$ cat src/rtl/mem_port_arbiter_pkg.sv
// Shared constants for the two-port memory arbiter: FSM encoding, port ids
// and the arbitration rule used when both ports request together.
package mem_port_arbiter_pkg;

    localparam int WORD_WIDTH_DEFAULT = 32;

    typedef enum logic [1:0] {
        ST_IDLE = 2'd0,
        ST_BUSY = 2'd1,
        ST_RESP = 2'd2
    } state_t;

    localparam logic PORT_I = 1'b0;
    localparam logic PORT_D = 1'b1;

    // A tie goes to the port that was not served last.
    function automatic logic pick_winner(input logic i_req,
                                         input logic d_req,
                                         input logic last_served);
        logic winner;
        if (i_req && d_req) begin
            winner = ~last_served;
        end else if (d_req) begin
            winner = PORT_D;
        end else begin
            winner = PORT_I;
        end
        return winner;
    endfunction

endpackage

$ cat src/rtl/mem_port_arbiter_mux2.sv
// Two-input word multiplexer used to pick the winning port's command fields.
module mem_port_arbiter_mux2 #(
    parameter int WIDTH = 32
) (
    input  logic [WIDTH-1:0] a,
    input  logic [WIDTH-1:0] b,
    input  logic             sel,
    output logic [WIDTH-1:0] y
);

    assign y = sel ? b : a;

endmodule

$ cat src/rtl/mem_port_arbiter.sv
// Arbitrates an instruction-fetch port and a data port onto one shared memory
// port; one transaction in flight, IDLE -> BUSY -> RESP per access.
module mem_port_arbiter
    import mem_port_arbiter_pkg::*;
#(
    parameter int WORD_WIDTH = WORD_WIDTH_DEFAULT
) (
    input  logic                  clk,
    input  logic                  rst,
    input  logic                  i_req,
    input  logic [WORD_WIDTH-1:0] i_addr,
    output logic [WORD_WIDTH-1:0] i_rdata,
    output logic                  i_ack,
    input  logic                  d_req,
    input  logic                  d_we,
    input  logic [WORD_WIDTH-1:0] d_addr,
    input  logic [WORD_WIDTH-1:0] d_wdata,
    output logic [WORD_WIDTH-1:0] d_rdata,
    output logic                  d_ack,
    output logic                  m_req,
    output logic                  m_we,
    output logic [WORD_WIDTH-1:0] m_addr,
    output logic [WORD_WIDTH-1:0] m_wdata,
    input  logic [WORD_WIDTH-1:0] m_rdata,
    input  logic                  m_ready,
    output logic                  grant_sel
);

    state_t                  state_r;
    state_t                  state_next_s;
    logic                    load_cmd_s;
    logic                    finish_s;
    logic                    release_s;
    logic                    winner_s;
    logic [WORD_WIDTH-1:0]   addr_sel_s;
    logic [WORD_WIDTH-1:0]   wdata_sel_s;

    logic                    owner_r;
    logic                    last_served_r;
    logic                    grant_sel_r;
    logic                    m_req_r;
    logic                    m_we_r;
    logic [WORD_WIDTH-1:0]   m_addr_r;
    logic [WORD_WIDTH-1:0]   m_wdata_r;
    logic                    i_ack_r;
    logic                    d_ack_r;
    logic [WORD_WIDTH-1:0]   i_rdata_r;
    logic [WORD_WIDTH-1:0]   d_rdata_r;

    assign winner_s = pick_winner(i_req, d_req, last_served_r);

    mem_port_arbiter_mux2 #(.WIDTH(WORD_WIDTH)) u_addr_mux (
        .a   (i_addr),
        .b   (d_addr),
        .sel (winner_s),
        .y   (addr_sel_s)
    );

    // Fetches never write, so the fetch leg of the write-data mux is zero.
    mem_port_arbiter_mux2 #(.WIDTH(WORD_WIDTH)) u_wdata_mux (
        .a   ({WORD_WIDTH{1'b0}}),
        .b   (d_wdata),
        .sel (winner_s),
        .y   (wdata_sel_s)
    );

    // FSM state register.
    always_ff @(posedge clk) begin
        if (rst) begin
            state_r <= ST_IDLE;
        end else begin
            state_r <= state_next_s;
        end
    end

    // Next-state decode and per-phase strobes; requests only sampled in IDLE.
    always_comb begin
        state_next_s = state_r;
        load_cmd_s   = 1'b0;
        finish_s     = 1'b0;
        release_s    = 1'b0;
        case (state_r)
            ST_IDLE: begin
                if (i_req || d_req) begin
                    state_next_s = ST_BUSY;
                    load_cmd_s   = 1'b1;
                end else begin
                    state_next_s = ST_IDLE;
                end
            end
            ST_BUSY: begin
                if (m_ready) begin
                    state_next_s = ST_RESP;
                    finish_s     = 1'b1;
                end else begin
                    state_next_s = ST_BUSY;
                end
            end
            ST_RESP: begin
                state_next_s = ST_IDLE;
                release_s    = 1'b1;
            end
            default: begin
                state_next_s = ST_IDLE;
            end
        endcase
    end

    // Command, response and arbitration-history registers.
    always_ff @(posedge clk) begin
        if (rst) begin
            owner_r       <= PORT_I;
            last_served_r <= PORT_D;
            grant_sel_r   <= PORT_I;
            m_req_r       <= 1'b0;
            m_we_r        <= 1'b0;
            m_addr_r      <= {WORD_WIDTH{1'b0}};
            m_wdata_r     <= {WORD_WIDTH{1'b0}};
            i_ack_r       <= 1'b0;
            d_ack_r       <= 1'b0;
            i_rdata_r     <= {WORD_WIDTH{1'b0}};
            d_rdata_r     <= {WORD_WIDTH{1'b0}};
        end else if (load_cmd_s) begin
            owner_r     <= winner_s;
            grant_sel_r <= winner_s;
            m_req_r     <= 1'b1;
            m_we_r      <= winner_s & d_we;
            m_addr_r    <= addr_sel_s;
            m_wdata_r   <= wdata_sel_s;
        end else if (finish_s) begin
            m_req_r <= 1'b0;
            if (owner_r == PORT_D) begin
                d_ack_r   <= 1'b1;
                d_rdata_r <= m_rdata;
            end else begin
                i_ack_r   <= 1'b1;
                i_rdata_r <= m_rdata;
            end
        end else if (release_s) begin
            i_ack_r       <= 1'b0;
            d_ack_r       <= 1'b0;
            last_served_r <= owner_r;
        end else begin
            m_req_r <= m_req_r;
        end
    end

    assign m_req     = m_req_r;
    assign m_we      = m_we_r;
    assign m_addr    = m_addr_r;
    assign m_wdata   = m_wdata_r;
    assign i_ack     = i_ack_r;
    assign d_ack     = d_ack_r;
    assign i_rdata   = i_rdata_r;
    assign d_rdata   = d_rdata_r;
    assign grant_sel = grant_sel_r;

endmodule

$ cat config.mk
export PLATFORM = asap7
export DESIGN_NAME = mem_port_arbiter
export DESIGN_NICKNAME = d
export VERILOG_FILES = /design/src/rtl/mem_port_arbiter_pkg.sv /design/src/rtl/mem_port_arbiter_mux2.sv /design/src/rtl/mem_port_arbiter.sv
export SDC_FILE = /design/constraint.sdc
export NUM_CORES = 1
export LEC_CHECK = 0
export BUFFER_PORTS_ARGS = -buffer_cell BUFx2_ASAP7_75t_R
export CAP_MARGIN = 20
export CORE_MARGIN = 2
export CORE_UTILIZATION = 45
export CORNER = TC
export DETAILED_ROUTE_END_ITERATION = 6
export PLACE_DENSITY = 0.78
export SETUP_SLACK_MARGIN = 40.0
export SLEW_MARGIN = 20
export SYNTH_ARGS = -nofsm -noshare
export SYNTH_HDL_FRONTEND = slang
export SYNTH_SLANG_ARGS = --single-unit
$ cat constraint.sdc
# times in ps, capacitances in fF
create_clock -name clk -period 275 [get_ports clk]
set_clock_uncertainty 20 [all_clocks]
set_input_delay 55 -clock clk [delete_from_list [all_inputs] [get_ports clk]]
set_output_delay 55 -clock clk [all_outputs]
set_load 5 [all_outputs]
# --- Word level (Yosys, flattened, before mapping) ---
# Index checks and enable logic that the tools add are counted.
word_totals:
  regBits: 136
  in_bits: 134
  out_inout_bits: 133
classes:
  n_eq_ne: 4
  n_mux: 19
  n_bitwise: 5
  reduce_logical: 10
op_table:
  columns: ["operator", "count"]
  rows:
  - ["32-bit 2-to-1 mux", 2]
  - ["1-bit 2-to-1 mux", 15]
  - ["3-bit AND reduction", 5]
  - ["1-bit NOT", 4]
  - ["2-bit case mux with 2 select lines", 1]
  - ["2-bit nonzero test", 2]
  - ["2-bit by 1-bit equality test with 1-bit output, second input constant", 1]
  - ["2-bit equality test, second input constant", 1]
  - ["2-bit zero test", 1]
  - ["2-bit 2-to-1 mux", 1]
  - ["2-bit by 1-bit != test with 1-bit output, second input constant", 1]
  - ["2-bit != test, second input constant", 1]
  - ["1-bit AND", 1]
  - ["1-bit logical AND", 1]
  - ["1-bit logical OR", 1]

# --- Logic depth before layout (Yosys ltp) ---
logic_depth:
  ltp_word: 5
  mapped_depth: 6
  ltp_nobuf: 4

# --- Cells and area by module ---
# Synthesis repeated with hierarchy kept, for this count alone.
hier_totals:
  cells_unflattened: 790
  hier_area_um2: 98.357
modules_own_cells:
  columns: ["mod", "instances", "cells_each", "area_per_inst_um2"]
  rows:
  - ["mem_port_arbiter", 1, 648, 84.418]
  - ["mem_port_arbiter_mux2", 2, 71, 6.969]

# --- Worst setup path before layout ---
# Ideal clock, no wire load.
synth_timing:
  path_type: "flip-flop to flip-flop"
  startpoint: "register state_r[1]"
  endpoint: "register d_rdata_r[10] (netlist: d_rdata[10])"
  setup_ps: 20.1
  arrival_ps: 212.4
  required_time_ps: 234.9
  slack_ps: 22.5
  path_stages_with_launch: 7
  period_less_slack_ps: 252.5
  path_cell_list: "DFFHQNx1 -> INVx2 -> OR4x1 -> BUFx6f -> BUFx12f -> NAND2x1 -> OA211x2"
synth_via:
  elab_chain_cells: 4
  elab_cells_between_ends: 6
synth_lines:
  columns: ["element", "line_no", "source"]
  rows:
  - ["from (decl)", "mem_port_arbiter.sv:29", "state_t state_r;"]
  - ["from (signal assigned)", "mem_port_arbiter.sv:72", "state_r <= state_next_s;"]
  - ["2-bit zero test", "mem_port_arbiter.sv:82", "case (state_r)"]
  - ["1-bit 2-to-1 mux", "mem_port_arbiter.sv:82", null]
  - ["1-bit NOT (no line)", null, null]
  - ["3-bit AND reduction (no line) (*)", null, null]
  - ["to (signal assigned)", "mem_port_arbiter.sv:122", "d_rdata_r <= {WORD_WIDTH{1'b0}};"]
  - ["to (signal assigned)", "mem_port_arbiter.sv:134", "d_rdata_r <= m_rdata;"]
  - ["to (decl)", "mem_port_arbiter.sv:48", "logic [WORD_WIDTH-1:0] d_rdata_r;"]
# Mark *: on every way between the ends. The rest lies on a longest branch, timed or not.
# A chain may end at the register's enable or synchronous reset.

==> flow_summary_export.csv <==
group,metric,value,unit
outcome,outcome,"finished, final reports clean",
worst_setup_path,critPathSlowestCell,"DFFHQNx1",
route,vias_per_cell,6.54,
worst_setup_path,criticalPathCategory,"flop to flop",
cells_and_area,n_antenna_cell,0,
cells_and_area,regArea,39.7,um2
die,die_w,17.5,um
die,dieArea,305,um2
clock_network,clkTransAtPathRegs,15,ps
clock_network,cts-root-buf,"BUFx4",
timing,layout_setup_ws,11.9,ps
timing,hold_violations,0,
route,wl_per_cell,2.36,um
synthesis,ys_types,19,
power,peakVddDrop,5820,uV
worst_setup_path,path_cells,"INVx2 -> OR4x1 -> BUFx6f -> BUFx12f -> NAND2x2 -> OA211x2",
timing,slew_violations,0,
worst_setup_path,critPathBufInv,3,
clock_network,h-tree-depth,4,
clock_network,cts.sinks,136,
route,drtAntennaViolNets,0,
timing,fin_hold_ws,3.47,ps
synthesis,ys_warn_count,1,
global_route,grt_max_degree,70,
timing,min_period,263,ps
clock_network,clk_latency,82,ps
route,route.m4.wl,448,um
global_route,grt_pass1_vias,7822,
timing,setup_tns,0,ps
die,ioPinCount,267,
cells_and_area,syn2layout_area_growth,72.3,%
timing,tightestPinTransition,125,ps
cells_and_area,layoutNonFillerInstCount,1320,
global_route,track_usage,10.7,%
worst_setup_path,endpoint_kind,"flop",
synthesis,async_flop_share,0,%
die,fp.coreArea,177,um2
route,wirelength,3110,um
timing,setup_viol,0,
worst_setup_path,required,323,ps
cells_and_area,final_common_cell,"BUFx2",
worst_setup_path,startpoint_type,"flop",
timing,rsz0062_at_grt,"yes",
synthesis,yosysSeqAreaShare,48.7,%
clock_network,numCtsBuffers,17,
placed_design,placed_cells,972,
cells_and_area,drive_gt1_share,68.8,%
die,start_util,46.0,%
placed_design,port_buffers,266,
synthesis,ys_seq_elements,136,
cells_and_area,num-fill-cells,648,
synthesis,synth_nets,767,
placed_design,place_area,102,um2
timing,fin_crit_sh,95.7,%
synthesis,synth_area,81.5,um2
global_route,grt_pass1_wl,4140,um
timing,clock.fmax,3.80,GHz
cells_and_area,final_cell_mix,"BUFx2, BUFx3, DFFHQNx1",
placed_design,dp_slack,10.8,ps
placed_design,gp_congestion,0.579,
placed_design,place_hpwl,1630,um
cells_and_area,layout.nets,1345,
synthesis,synthFlopType,"DFFHQNx1",
timing,relSlewSlack,61.1,%
clock_network,cts_buffer_depth,2,
worst_setup_path,slowest_delay,58,ps
job,drv_cap,0,
worst_setup_path,cp_max_fo,8,
route,dr.pass1.iters,4,
power,powerDensity,12400,nW/um2
cells_and_area,final_area,140,um2
power,power.leakage,161,nW
synthesis,post_synth.cell_area_avg,0.129,um2
route,drc,0,
worst_setup_path,path_delay_family,"buffers and inverters",
synthesis,syn_inst,633,
clock_network,cts_tree,"built",
route,wl_m3,1520,um
route,via_count,8628,
route,drt_iter0_drc,244,
min_path,hold_class,"input pin to flop",
die,fp.dieH,17.5,um
die,rows,49,
route,drt-m2-wl,948,um
global_route,overflow,0,
cells_and_area,multi_input_area,33.3,um2
worst_setup_path,cp.arrival,311,ps
-- logic make-up (layout without fill, tap and decap cells) --
logic type / Yosys count / after routing / share of synthesized area [%]
AO/OA/AOI/OAI: 206 / 206 / 27.0
buffers and inverters: 185 / 774 / 12.9
flip-flops: 136 / 136 / 48.7
AND/OR/NAND/NOR: 106 / 106 / 11.4
-- state kept, by name (all words and copies together) (netlist names) --
register,flops
i_rdata,32
d_rdata,32
m_req,1
d_ack,1
i_ack,1
m_we,1
grant_sel,1
m_addr,32
state_r,2
last_served_r,1
m_wdata,32
-- metrics by stage --
stage / power, W / util, %
6_report: 0.00174 / 79.3
5_1_grt: 0.00177 / 79.3
4_1_cts: 0.00169 / 74.9
3_5_place_dp: 0.00101 / 57.6
3_3_place_gp: 0.00101 / 57.6
2_1_floorplan: 0.000917 / -
-- final cells by class --
class	instances	share of cell area, %
flip-flops and latches	136	28.2
inverters	138	4.33
clock inverters	7	0.623
repair buffers	606	37.8
multi-input cells	312	23.7
well taps	98	2.04
clock buffers	23	3.19
-- synthesized netlist by cell type (all sizes together) (3+ instances only) --
master / instances / area (um2)
BUF: 47 / 4.43
AND2: 35 / 3.06
AO21: 35 / 3.06
NAND2: 64 / 5.60
OAI21: 3 / 0.350
OA21: 67 / 6.84
INV: 138 / 6.07
AO32: 34 / 3.97
OA211: 65 / 7.58
DFFHQN: 136 / 39.7
-- tightest hold or removal path, cell delays in order --
cell and delay, ps:
BUFx2 15, BUFx2 18, OA211x2 30
-- power by group --
group	switching, W	internal, W	total (W)
logic	0.000224	0.000259	0.000483
clock network	0.000246	0.000345	0.000591
registers	0.0000166	0.000645	0.000662
total	0.000487	0.00125	0.00174
-- worst paths after layout --
check	from	to	slack, ps	depth (start not counted)
min reg2reg	m_wdata[10]$_SDFFE_PP0P_	m_wdata[10]$_SDFFE_PP0P_	47	2
min	m_rdata[27]	i_rdata[27]$_SDFFE_PP0P_	3	3
max reg2reg	grant_sel$_SDFFE_PP0P_	i_rdata[30]$_SDFFE_PP0P_	12	6
max	grant_sel$_SDFFE_PP0P_	i_rdata[30]$_SDFFE_PP0P_	12	6
-- metal layers --
layer | vias to the layer above | track usage, % | share of wire, %
M4 | 196 | 5.57 | 14
M5 | 4 | 4.54 | 6.3
M2 | 4396 | 20.3 | 30
M1 | 3225 | - | -
M3 | 807 | 21.9 | 49
M7 | - | 0 | 0
M6 | 0 | 0 | 0
-- timing repair --
action,CTS,global route
pin swaps,10,31
cloned,16,7
setup endpoints to repair,222,258
hold buffers,166,17
resized for setup,210,44
setup buffers,72,40
hold endpoints to repair,135,25
(Power assumes the default switching activity.)
